File: src/rtl/ntsc_timing_pkg.sv
// NTSC sync generator timing constants, line classification and sync level lookup.
// Build option: define NTSC_EQ_PULSES_EN to give lines 0..2 and 6..8 equalizing pulses;
// without it those lines carry the ordinary horizontal sync.
package ntsc_timing_pkg;

    // Horizontal timing in 0.5 us ticks
    localparam logic [6:0] H_TOTAL      = 7'd127;
    localparam logic [6:0] H_SYNC       = 7'd9;
    localparam logic [6:0] H_ACT_START  = 7'd20;
    localparam logic [6:0] H_ACT_END    = 7'd124;
    localparam logic [6:0] H_HALF       = 7'd63;
    localparam logic [6:0] H_VSYNC_LEN  = 7'd54;
    localparam logic [6:0] H_EQ_LEN     = 7'd5;

    // Vertical timing in lines (progressive 262-line frame)
    localparam logic [8:0] V_TOTAL      = 9'd262;
    localparam logic [8:0] V_ACT_START  = 9'd20;
    localparam logic [8:0] V_ACT_END    = 9'd260;
    localparam logic [8:0] V_SYNC_START = 9'd3;
    localparam logic [8:0] V_SYNC_END   = 9'd5;
    // First equalizing range starts at line 0, so only its end is needed
    localparam logic [8:0] V_EQ1_END    = 9'd2;
    localparam logic [8:0] V_EQ2_START  = 9'd6;
    localparam logic [8:0] V_EQ2_END    = 9'd8;
    // Row prefetch runs one line ahead of the active picture
    localparam logic [8:0] V_FETCH_START = 9'd19;
    localparam logic [8:0] V_FETCH_END   = 9'd258;

    // Composite DAC codes
    localparam logic [2:0] SYNC_LVL  = 3'd0;
    localparam logic [2:0] BLANK_LVL = 3'd1;

`ifdef NTSC_EQ_PULSES_EN
    localparam bit EQ_PULSES_EN = 1'b1;
`else
    localparam bit EQ_PULSES_EN = 1'b0;
`endif

    typedef enum logic [1:0] {
        LINE_NORMAL,
        LINE_VSYNC,
        LINE_EQ
    } line_kind_e;

    function automatic line_kind_e classify_line(input logic [8:0] l);
        line_kind_e kind;
        logic       is_eq;
        kind  = LINE_NORMAL;
        is_eq = (l <= V_EQ1_END) || (l >= V_EQ2_START && l <= V_EQ2_END);
        if (l >= V_SYNC_START && l <= V_SYNC_END)
            kind = LINE_VSYNC;
        else if (EQ_PULSES_EN && is_eq)
            kind = LINE_EQ;
        return kind;
    endfunction

    function automatic logic [2:0] sync_level(input logic [8:0] l, input logic [6:0] h);
        logic low;
        low = 1'b0;
        case (classify_line(l))
            LINE_VSYNC: low = (h < H_VSYNC_LEN) ||
                              (h >= H_HALF && h < H_HALF + H_VSYNC_LEN);
            LINE_EQ:    low = (h < H_EQ_LEN) ||
                              (h >= H_HALF && h < H_HALF + H_EQ_LEN);
            default:    low = (h < H_SYNC);
        endcase
        return low ? SYNC_LVL : BLANK_LVL;
    endfunction

endpackage

File: src/rtl/ntsc_tick_div.sv
// Divides the system clock down to the 0.5 us timing tick.
// tick is high for the one cycle in which the divider sits at DIV-1.
module ntsc_tick_div
    import ntsc_timing_pkg::*;
#(
    parameter int DIV = 12
) (
    input  logic clk,
    input  logic rst_n,
    output logic tick
);

    localparam int             CW   = (DIV > 1) ? $clog2(DIV) : 1;
    localparam logic [CW-1:0]  LAST = CW'(DIV - 1);

    logic [CW-1:0] count;

    // Free-running 0..DIV-1 counter, cleared by reset
    always_ff @(posedge clk) begin
        if (!rst_n)
            count <= '0;
        else if (count == LAST)
            count <= '0;
        else
            count <= count + 1'b1;
    end

    assign tick = (count == LAST);

endmodule

File: src/rtl/ntsc_sync_gen.sv
// NTSC composite sync / raster timing generator with line-cache prefetch requests.
// Build option: NTSC_EQ_PULSES_EN adds equalizing pulses on lines 0..2 and 6..8.
// All outputs are registered and follow the (line, hcount) counters by one clock.
module ntsc_sync_gen
    import ntsc_timing_pkg::*;
#(
    parameter int DIV = 12
) (
    input  logic       sys_clk,
    input  logic       sys_rst_n,
    output logic       tick,
    output logic [6:0] hcount,
    output logic [8:0] line,
    output logic       row_enable,
    output logic       vblank,
    output logic [2:0] sync_signal,
    output logic       fetch_req,
    output logic [7:0] fetch_row,
    output logic       frame_start
);

    logic       tick_strobe;
    logic [6:0] h_cnt;
    logic [8:0] l_cnt;
    logic       at_line_start;

    ntsc_tick_div #(.DIV(DIV)) u_tick_div (
        .clk   (sys_clk),
        .rst_n (sys_rst_n),
        .tick  (tick_strobe)
    );

    // Registered tick marks the cycle right after the counters moved
    assign at_line_start = tick && (h_cnt == 7'd0);

    // Raster position counters advance once per timing tick
    always_ff @(posedge sys_clk) begin
        if (!sys_rst_n) begin
            h_cnt <= '0;
            l_cnt <= '0;
        end else if (tick_strobe) begin
            if (h_cnt == H_TOTAL - 7'd1) begin
                h_cnt <= '0;
                l_cnt <= (l_cnt == V_TOTAL - 9'd1) ? 9'd0 : l_cnt + 9'd1;
            end else begin
                h_cnt <= h_cnt + 7'd1;
            end
        end
    end

    // Output stage decodes the current raster position into sync, blanking and fetch strobes
    always_ff @(posedge sys_clk) begin
        if (!sys_rst_n) begin
            tick        <= 1'b0;
            hcount      <= '0;
            line        <= '0;
            row_enable  <= 1'b0;
            vblank      <= 1'b1;
            sync_signal <= BLANK_LVL;
            fetch_req   <= 1'b0;
            fetch_row   <= '0;
            frame_start <= 1'b0;
        end else begin
            tick        <= tick_strobe;
            hcount      <= h_cnt;
            line        <= l_cnt;
            row_enable  <= (l_cnt >= V_ACT_START && l_cnt < V_ACT_END) &&
                           (h_cnt >= H_ACT_START && h_cnt < H_ACT_END);
            vblank      <= !(l_cnt >= V_ACT_START && l_cnt < V_ACT_END);
            sync_signal <= sync_level(l_cnt, h_cnt);
            fetch_req   <= at_line_start && (l_cnt >= V_FETCH_START) && (l_cnt <= V_FETCH_END);
            if (at_line_start && (l_cnt >= V_FETCH_START) && (l_cnt <= V_FETCH_END))
                fetch_row <= 8'(l_cnt - V_FETCH_START);
            frame_start <= at_line_start && (l_cnt == 9'd0);
        end
    end

endmodule

File: config.mk
export PLATFORM = asap7
export DESIGN_NAME = ntsc_sync_gen
export DESIGN_NICKNAME = d
export VERILOG_FILES = /design/src/rtl/ntsc_timing_pkg.sv /design/src/rtl/ntsc_tick_div.sv /design/src/rtl/ntsc_sync_gen.sv
export SDC_FILE = /design/constraint.sdc
export NUM_CORES = 1
export LEC_CHECK = 0
export BUFFER_PORTS_ARGS = -buffer_cell BUFx2_ASAP7_75t_R
export CAP_MARGIN = 20
export CORE_ASPECT_RATIO = 1.4
export CORE_MARGIN = 1
export CORE_UTILIZATION = 45
export CORNER = TC
export DETAILED_ROUTE_END_ITERATION = 16
export PLACE_DENSITY = 0.66
export SYNTH_ARGS = -nofsm -noshare
export SYNTH_HDL_FRONTEND = slang
export SYNTH_SLANG_ARGS = --single-unit
export TNS_END_PERCENT = 10
File: constraint.sdc
# times in ps, capacitances in fF
create_clock -name sys_clk -period 323 [get_ports sys_clk]
set_input_delay 16.15 -clock sys_clk [delete_from_list [all_inputs] [get_ports sys_clk]]
set_output_delay 16.15 -clock sys_clk [all_outputs]
set_load 3 [all_outputs]
==> results.sh, run 1 <==
export IMPL_status="finished, final reports clean"
export IMPL_grt_pass1_wl_um=900
export IMPL_grt_usage_pct=5.99
export IMPL_postCtsSetupBuffers=0
export IMPL_routed_via_density=5.74
export IMPL_finalSetupViolCount=0
export IMPL_path_max_fanout=6
export IMPL_nFillCells=406
export IMPL_clock_skew_ps=5.59
export IMPL_ys_seq_elements=50
export IMPL_wl_per_cell_um=1.41
export IMPL_num_vias=2192
export IMPL_drc_errors=0
export IMPL_synth_avg_cell_area_um2=0.127
export IMPL_cellLeakagePower_nw=39.4
export IMPL_fin_crit_sh_pct=89.6
export IMPL_final_common_cell="DFFHQNx1"
export IMPL_dp_hpwl_um=422
export IMPL_cts_hold_repair_buffers=1
export IMPL_rr_worst_depth=5
export IMPL_worstPathArrival_ps=335
export IMPL_cts_resized=0
export IMPL_ys_types=30
export IMPL_antennaDiodeCount=0
export IMPL_hold_end="fetch_row[7]"
export IMPL_maxCapViolations=0
export IMPL_worstMarginPinSlew_ps=112
export IMPL_fmax_mhz=3450
export IMPL_crit_required_ps=369
export IMPL_dp_cells=373
export IMPL_syn_to_final_growth_pct=12.6
export IMPL_tns_ps=0
export IMPL_relSlewSlack_pct=64.9
export IMPL_clk_latency_ps=57
export IMPL_min_period_ps=289
export IMPL_mostFrequentLayoutCells="DFFHQNx1 (50), INVx1 (44), BUFx2 (38)"
export IMPL_peakVddDrop_mv=2.42
export IMPL_routabilityCongestion=0.537
export IMPL_grt_pass1_vias=2029
export IMPL_synth_top_cell_by_area="DFFHQNx1"
export IMPL_end_kind="register"
export IMPL_clk_pin_slew_ps=43
export IMPL_cts_root_buffer="BUFx2"
export IMPL_drtAntennaViolNets=0
export IMPL_syn_area_um2=35.0
export IMPL_synth_top_area_share_pct=41.6
export IMPL_coreArea_um2=75.9
export IMPL_ctsLongestPathBuffers=2
export IMPL_whs_path_depth=4
export IMPL_die_h_um=12.4
export IMPL_htree_levels=2
export IMPL_cts_buffers=5
export IMPL_drive_gt1_share_pct=37.3
export IMPL_cts_sinks=50
export IMPL_drtIter0Drc=55
export IMPL_ys_seq_area_share_pct=41.6
export IMPL_firstDrtPassIters=3
export IMPL_start_util_pct=46.2
export IMPL_io_pins=34
export IMPL_port_buffers=31
export IMPL_power_density_nw_per_um2=7250
export IMPL_yosysWarnings=1
export IMPL_fin_nets=307
export IMPL_hold_viol_final=0
export IMPL_die_w_um=9.46
export IMPL_grt_max_degree=23
export IMPL_timing_rr_start="u_tick_div.count[2]"
export IMPL_rows=38
export IMPL_crit_type="reg2reg"
export IMPL_finalNonFillerCells=382
export IMPL_hold_start="sys_rst_n"
export IMPL_grt_overflow_total=0
export IMPL_netlist_top_cells_area="DFFHQNx1 (42%), AND2x2 (6.2%), INVx1 (5.5%), NOR2x1 (3.7%), NAND2x1 (3.5%)"
export IMPL_dieArea_um2=118
export IMPL_hold_path_class="in2reg"
export IMPL_drv_slew=0
export IMPL_cp_start_kind="register"
export IMPL_finalWirelength_um=537
export IMPL_r2r_slack_ps=34
export IMPL_timing_rr_end="l_cnt[7]"
export IMPL_cts_tree="done"
export IMPL_synthesis_instances=275
export IMPL_rsz0062_at_grt="false"
==> through the flow <==
| step | instance area, um2 | setup WS, ps | hold WS (ps) | utilization, % | total power, mW |
|---|---|---|---|---|---|
| floorplan | 35.1 | 43.4 | 41.6 | - | 0.200 |
| global placement | 38.6 | 41.4 | 53.0 | 50.9 | 0.201 |
| detailed placement | 38.6 | 38.3 | 53.5 | 50.9 | 0.201 |
| CTS | 39.4 | 32.9 | 15.4 | 52.0 | 0.288 |
| global route | 39.4 | 26.5 | 15.3 | 52.0 | 0.295 |
| finish | 39.4 | 33.5 | 17.1 | 52.0 | 0.286 |
==> per-layer routing <==
layer	GRT usage [%]	up-vias	routed length, um
M3	13.5	72	294
M1	-	938	-
M2	11.0	1155	187
M7	0	-	0
M6	0	0	0
M4	2.01	25	30
M5	2.47	2	24
==> critical path, cell delays in order (launching register included) <==
cell	delay (ps)
DFFHQNx1	71
INVx1	19
OR5x1	66
OR5x1	62
XOR2x2	40
AND2x2	19
==> Yosys cell counts <==
| cell | count |
|---|---|
| XNOR2x2 | 5 |
| OA211x2 | 9 |
| OR3x2 | 1 |
| XOR2x2 | 7 |
| INVx1 | 44 |
| BUFx4f | 2 |
| AND4x1 | 5 |
| AOI21x1 | 6 |
| NAND2x1 | 14 |
| OAI21x1 | 9 |
| TIELOx1 | 1 |
| AO31x2 | 1 |
| OR5x1 | 5 |
| OR3x1 | 12 |
| NOR2x1 | 15 |
| BUFx2 | 15 |
| BUFx6f | 4 |
| OR2x2 | 3 |
| DFFHQNx1 | 50 |
| NOR3x1 | 1 |
| BUFx3 | 2 |
| OR4x1 | 6 |
| AO21x1 | 8 |
| AO211x2 | 1 |
| OA21x2 | 9 |
| AND3x1 | 10 |
| AND2x2 | 25 |
| AND5x1 | 1 |
| AO32x1 | 1 |
| NAND3x1 | 3 |
==> area by class of cell <==
type	instances	area [um2]	area share [%]
multi-input combinational	157	16.4	41.6
sequential	50	14.6	37.0
tap	76	2.22	5.62
tie	2	0.0875	0.222
clock buffer	8	0.758	1.92
timing repair buffer	45	3.47	8.80
inverter	44	1.92	4.88
==> flip-flops by register name, indices dropped and copies added, names as in the netlist <==
signal	flops
row_enable	1
sync_signal	1
fetch_req	1
frame_start	1
vblank	1
h_cnt	7
tick	1
line	9
fetch_row	8
l_cnt	9
u_tick_div.count	4
hcount	7
==> power by group <==
group	internal [mW]	total (mW)	leakage, nW	switching, mW
combinational	0.00335	0.00882	27.6	0.00544
clock	0.0374	0.0934	0.853	0.0560
sequential	0.182	0.184	11.0	0.00128
==> how the worst max path moves through the flow <==
stage                              from            to  slack [ps]  cells past startpoint
floorplan                      l_cnt[2]  fetch_row[5]          43                      7
global placement               h_cnt[4]      l_cnt[7]          41                      4
detailed placement  u_tick_div.count[2]      l_cnt[7]          38                      5
CTS                 u_tick_div.count[2]      l_cnt[7]          33                      5
global route        u_tick_div.count[2]      l_cnt[7]          27                      5
finish              u_tick_div.count[2]      l_cnt[7]          34                      5
==> kinds of logic (layout without fill, tap and decap cells) <==
family	after synthesis	after routing	share of synthesized area (%)
simple gates	101	101	27.0
xor+xnor	12	12	5.49
compound gates	44	44	14.3
flops	50	50	41.6
buf+inv	67	97	11.4
other cells	1	2	0.125
No activity file was read; power rests on OpenSTA's default activity.
==> run 2, diff against run 1 <==
--- a/config.mk
+++ b/config.mk
@@ -11,6 +11,7 @@
 export CORE_MARGIN = 1
 export CORE_UTILIZATION = 45
 export CORNER = TC
+export CTS_BUF_LIST = BUFx8_ASAP7_75t_R
 export DETAILED_ROUTE_END_ITERATION = 16
 export PLACE_DENSITY = 0.66
 export SYNTH_ARGS = -nofsm -noshare
==> run 2 against run 1 <==
  * Worst hold slack got worse by 3.1 ps
  * Largest cell class unchanged
  * Largest power group unchanged
  * First-iteration DRC count fell by 15%
  * Critical endpoint is now l_cnt[8]
  * Via count up 1.1%
  * Sequential power hardly changed
==> results.sh, run 2 (same netlist as run 1, synthesis figures left out) <==
export IMPL_status="finished, final reports clean"
export IMPL_drtIter0Drc=47
export IMPL_fin_area_um2=39.8
export IMPL_syn_to_final_growth_pct=13.5
export IMPL_cellLeakagePower_nw=39.9
export IMPL_fin_crit_sh_pct=89.0
export IMPL_mostFrequentLayoutCells="DFFHQNx1 (50), INVx1 (45), BUFx2 (31)"
export IMPL_timing_rr_start="u_tick_div.count[2]"
export IMPL_cts_hold_repair_buffers=0
export IMPL_grt_overflow_total=0
export IMPL_rsz0062_at_grt="false"
export IMPL_postCtsSetupBuffers=0
export IMPL_critPathLaunch="u_tick_div.count[2]"
export IMPL_die_w_um=9.46
export IMPL_crit_required_ps=367
export IMPL_worstPathArrival_ps=332
export IMPL_grt_pass1_wl_um=899
export IMPL_num_vias=2216
export IMPL_hold_start="sys_rst_n"
export IMPL_wl_per_cell_um=1.42
export IMPL_relSlewSlack_pct=64.9
export IMPL_cp_cell_sequence="INVx1 -> OR5x1 -> OR5x1 -> OR3x1 -> OA211x2"
export IMPL_crit_path_top_delay_cell="OR5x1"
export IMPL_path_max_fanout=6
export IMPL_clk_pin_slew_ps=18
export IMPL_routabilityCongestion=0.537
export IMPL_crit_type="reg2reg"
export IMPL_dieArea_um2=118
export IMPL_cp_start_kind="register"
export IMPL_firstDrtPassIters=2
export IMPL_port_buffers=31
export IMPL_largest_registers="l_cnt x9, line x9, fetch_row x8"
export IMPL_fmax_mhz=3480
export IMPL_min_period_ps=287
export IMPL_start_util_pct=46.2
export IMPL_final_common_cell="DFFHQNx1"
export IMPL_hold_viol_final=0
export IMPL_coreArea_um2=75.9
export IMPL_tns_ps=0
export IMPL_clk_latency_ps=49
export IMPL_io_pins=34
export IMPL_rows=38
export IMPL_peakVddDrop_mv=3.15
export IMPL_drive_gt1_share_pct=36.7
export IMPL_antennaDiodeCount=0
export IMPL_die_h_um=12.4
export IMPL_grt_usage_pct=5.98
export IMPL_grt_max_degree=23
export IMPL_cts_sinks=50
export IMPL_hold_path_class="in2reg"
export IMPL_cts_buffers=5
export IMPL_power_density_nw_per_um2=7970
export IMPL_htree_levels=2
export IMPL_nFillCells=409
export IMPL_cts_root_buffer="BUFx8"
export IMPL_place_area_um2=38.6
export IMPL_fin_nets=306
export IMPL_max_stage_delay_ps=66
export IMPL_crit_path_frequent_cell="OR5x1"
export IMPL_ctsLongestPathBuffers=2
export IMPL_drtAntennaViolNets=0
export IMPL_cts_resized=0
export IMPL_worstMarginPinSlew_ps=112
export IMPL_finalSetupViolCount=0
export IMPL_maxCapViolations=0
export IMPL_drv_slew=0
export IMPL_end_kind="register"
export IMPL_routed_via_density=5.82
export IMPL_grt_pass1_vias=2022
export IMPL_finalWirelength_um=540
export IMPL_dp_hpwl_um=422
export IMPL_drc_errors=0
export IMPL_clock_skew_ps=2.59
export IMPL_cts_tree="done"
-- run 2: final timing paths --
kind | slack (ps) | cells past startpoint | endpoint
worst max-delay path | 36 | 5 | l_cnt[8]
worst min-delay path | 14 | 3 | fetch_row[7]
worst max register to register | 36 | 5 | l_cnt[8]
worst min register to register | 53 | 1 | fetch_row[7]
-- run 2: area by class of cell --
class	count	area, um2	share of cell area [%]
Clock buffer	6	1.05	2.64
Clock inverter	2	0.102	0.257
Inverter	44	1.92	4.84
Multi-Input combinational cell	157	16.4	41.3
Sequential cell	50	14.6	36.7
Tap cell	76	2.22	5.57
Tie cell	2	0.0875	0.220
Timing Repair Buffer	44	3.40	8.54
-- run 2: critical path, delay by kind of cell (launching register included) --
kind	cells	cell delay [ps]
flops	1	65
simple gates	3	161
buf+inv	1	19
compound gates	1	37
-- run 2: through the flow --
step | total power [mW] | utilization [%] | setup WS [ps] | instances | hold WS (ps)
after floorplan | 0.200 | - | 43.4 | 276 | 41.6
after global placement | 0.201 | 50.9 | 41.4 | 373 | 53.0
after detailed placement | 0.201 | 50.9 | 38.3 | 373 | 53.5
after CTS | 0.319 | 52.4 | 35.6 | 381 | 14.1
after global routing | 0.325 | 52.4 | 27.7 | 381 | 16.5
final | 0.317 | 52.4 | 35.6 | 381 | 14.0
-- run 2: power by group --
group          leakage (nW)  switching (mW)  internal, mW
logic                  27.5         0.00542       0.00320
clock network          1.51          0.0583        0.0646
registers              11.0         0.00128         0.184
total                  39.9          0.0650         0.252
-- run 2: metal layers --
layer / routed length (um) / global-route usage, % / part of all wire, %
M7: 0 / 0 / 0
M6: 0 / 0 / 0
M5: 24 / 2.47 / 4.4
M4: 32 / 2.01 / 5.9
M3: 294 / 13.4 / 54
M2: 188 / 11.1 / 35
==> run 3, diff against run 2 <==
--- a/config.mk
+++ b/config.mk
@@ -7,7 +7,7 @@
 export LEC_CHECK = 0
 export BUFFER_PORTS_ARGS = -buffer_cell BUFx2_ASAP7_75t_R
 export CAP_MARGIN = 20
-export CORE_ASPECT_RATIO = 1.4
+export CORE_ASPECT_RATIO = 0.5
 export CORE_MARGIN = 1
 export CORE_UTILIZATION = 45
 export CORNER = TC
==> run 3 against run 2 <==
  * Fmax shrank 1.3%
  * Utilization decreased by 0.45 points
  * Setup slack worse by 3.8 ps
  * Worst hold slack better by 2.8 ps
  * Total power shrank 1.8%
  * Critical endpoint unchanged
  * Largest power group unchanged
  * Highest routed layer unchanged
==> results.sh, run 3 (same netlist as run 1, synthesis figures left out) <==
export IMPL_syn_to_final_growth_pct=9.36
export IMPL_fmax_mhz=3430
export IMPL_htree_levels=2
export IMPL_min_period_ps=291
export IMPL_ctsLongestPathBuffers=2
export IMPL_rsz0062_at_grt="false"
export IMPL_drtIter0Drc=57
export IMPL_mostFrequentLayoutCells="DFFHQNx1 (50), INVx1 (45), BUFx2 (31)"
export IMPL_relSlewSlack_pct=64.8
export IMPL_cts_tree="done"
export IMPL_cts_buffers=5
export IMPL_coreArea_um2=73.8
export IMPL_grt_overflow_total=0
export IMPL_multi_input_area_um2=16.4
export IMPL_drive_gt1_share_pct=35.7
export IMPL_clockPowerShare_pct=37.7
export IMPL_dp_hpwl_um=414
export IMPL_cts_hold_repair_buffers=0
export IMPL_hold_start="sys_rst_n"
export IMPL_die_h_um=8.24
export IMPL_clk_pin_slew_ps=19
export IMPL_r2r_slack_ps=32
export IMPL_status="finished, final reports clean"
export IMPL_place_area_um2=37.2
export IMPL_critPathLaunch="h_cnt[1]"
export IMPL_p_switching_mw=0.0677
export IMPL_start_util_pct=47.5
export IMPL_seqCellArea_um2=14.6
export IMPL_firstDrtPassIters=2
export IMPL_power_total_mw=0.311
export IMPL_drv_slew=0
export IMPL_num_vias=2162
export IMPL_p_comb_share_pct=2.8
export IMPL_drc_errors=0
export IMPL_port_buffers=31
export IMPL_routed_via_density=6.28
export IMPL_grt_usage_pct=5.92
export IMPL_cp_start_kind="register"
export IMPL_cellLeakagePower_nw=38.8
export IMPL_end_kind="register"
export IMPL_cell_internal_pwr_mw=0.244
export IMPL_finalNonFillerCells=344
export IMPL_routed_wl_m4_um=46
export IMPL_wl_m2_um=236
export IMPL_hold_viol_final=0
export IMPL_dieArea_um2=119
export IMPL_grt_pass1_wl_um=918
export IMPL_timing_rr_end="l_cnt[8]"
export IMPL_rows=22
export IMPL_cts_root_buffer="BUFx8"
export IMPL_die_w_um=14.5
export IMPL_io_pins=34
export IMPL_crit_type="reg2reg"
export IMPL_fin_area_um2=38.3
export IMPL_maxCapViolations=0
export IMPL_cts_resized=0
export IMPL_final_common_cell="DFFHQNx1"
export IMPL_worstMarginPinSlew_ps=113
export IMPL_postCtsSetupBuffers=0
export IMPL_timing_rr_start="h_cnt[1]"
export IMPL_routabilityCongestion=0.500
export IMPL_crit_required_ps=369
export IMPL_crit_end="l_cnt[8]"
export IMPL_finalSetupViolCount=0
export IMPL_seqPwrFrac_pct=59.5
export IMPL_grt_pass1_vias=2064
export IMPL_tns_ps=0
export IMPL_peakVddDrop_mv=3.02
export IMPL_rr_worst_depth=4
export IMPL_nFillCells=412
export IMPL_grt_max_degree=25
export IMPL_path_max_fanout=9
export IMPL_power_density_nw_per_um2=8120
export IMPL_dp_cells=336
export IMPL_wl_per_cell_um=1.60
export IMPL_clk_latency_ps=50
export IMPL_swShare_pct=21.8
export IMPL_largest_registers="l_cnt x9, line x9, fetch_row x8"
export IMPL_hold_path_class="in2reg"
export IMPL_antennaDiodeCount=0
export IMPL_clock_skew_ps=3.54
export IMPL_worstPathArrival_ps=337
export IMPL_fin_nets=301
export IMPL_cts_sinks=50
export IMPL_dr_wl_m3_um=250
export IMPL_fin_crit_sh_pct=90.1
export IMPL_drtAntennaViolNets=0
export IMPL_finalWirelength_um=549
==> run 3: changes by cell type in the layout (fill, tap and decap cells not counted) <==
cell | previous run | this run
BUFx3 | 13 | 8
BUFx8 | 6 | 5
INVx2 | 1 | 0
INVx3 | 0 | 1
INVx4 | 0 | 1
==> run 3: final cells by class <==
cell class                      count  area share (%)
Multi-Input combinational cell    157            42.8
Sequential cell                    50            38.1
Timing Repair Buffer               39            7.72
Inverter                           44            5.02
Tap cell                           44            3.35
Clock buffer                        5            2.28
Clock inverter                      3           0.533
Tie cell                            2           0.228
==> run 3: how the worst min path moves through the flow <==
stage                         endpoint  slack (ps)  cells past startpoint
final                     fetch_row[7]          17                      3
after detailed placement  fetch_row[7]          54                      1
after global placement    fetch_row[7]          54                      1
after global routing      fetch_row[7]          21                      3
after CTS                 fetch_row[7]          17                      3
after floorplan                 vblank          42                      2
==> run 3: metrics by stage <==
step	hold WS (ps)	setup slack, ps	utilization, %
final	16.8	31.8	51.9
after CTS	17.2	30.6	51.9
after floorplan	41.6	43.4	-
after detailed placement	54.2	32.7	50.5
after global routing	20.7	25.3	51.9
after global placement	54.2	37.9	50.5
==> run 3: metal layers <==
layer,GRT usage [%],share of wire (%),vias to the layer above
M1,-,-,926
M2,13.4,43,1135
M3,11.3,46,80
M4,2.45,8.4,21
M5,1.81,2.6,0
M6,0,0,0
M7,0,0,-
==> run 3: worst max-delay path: stages, from the launching register on <==
cell and delay, ps:
DFFHQNx1 82, OR5x1 72, OR5x1 62, OR3x1 34, OA211x2 37
==> run 3: power groups by stage <==
stage,registers [mW],logic (mW),clock network (mW)
after detailed placement,0.192,0.00873,0
final,0.185,0.00868,0.117
after CTS,0.186,0.00874,0.119
after floorplan,0.192,0.00827,0
after global routing,0.185,0.00916,0.124
after global placement,0.192,0.00864,0
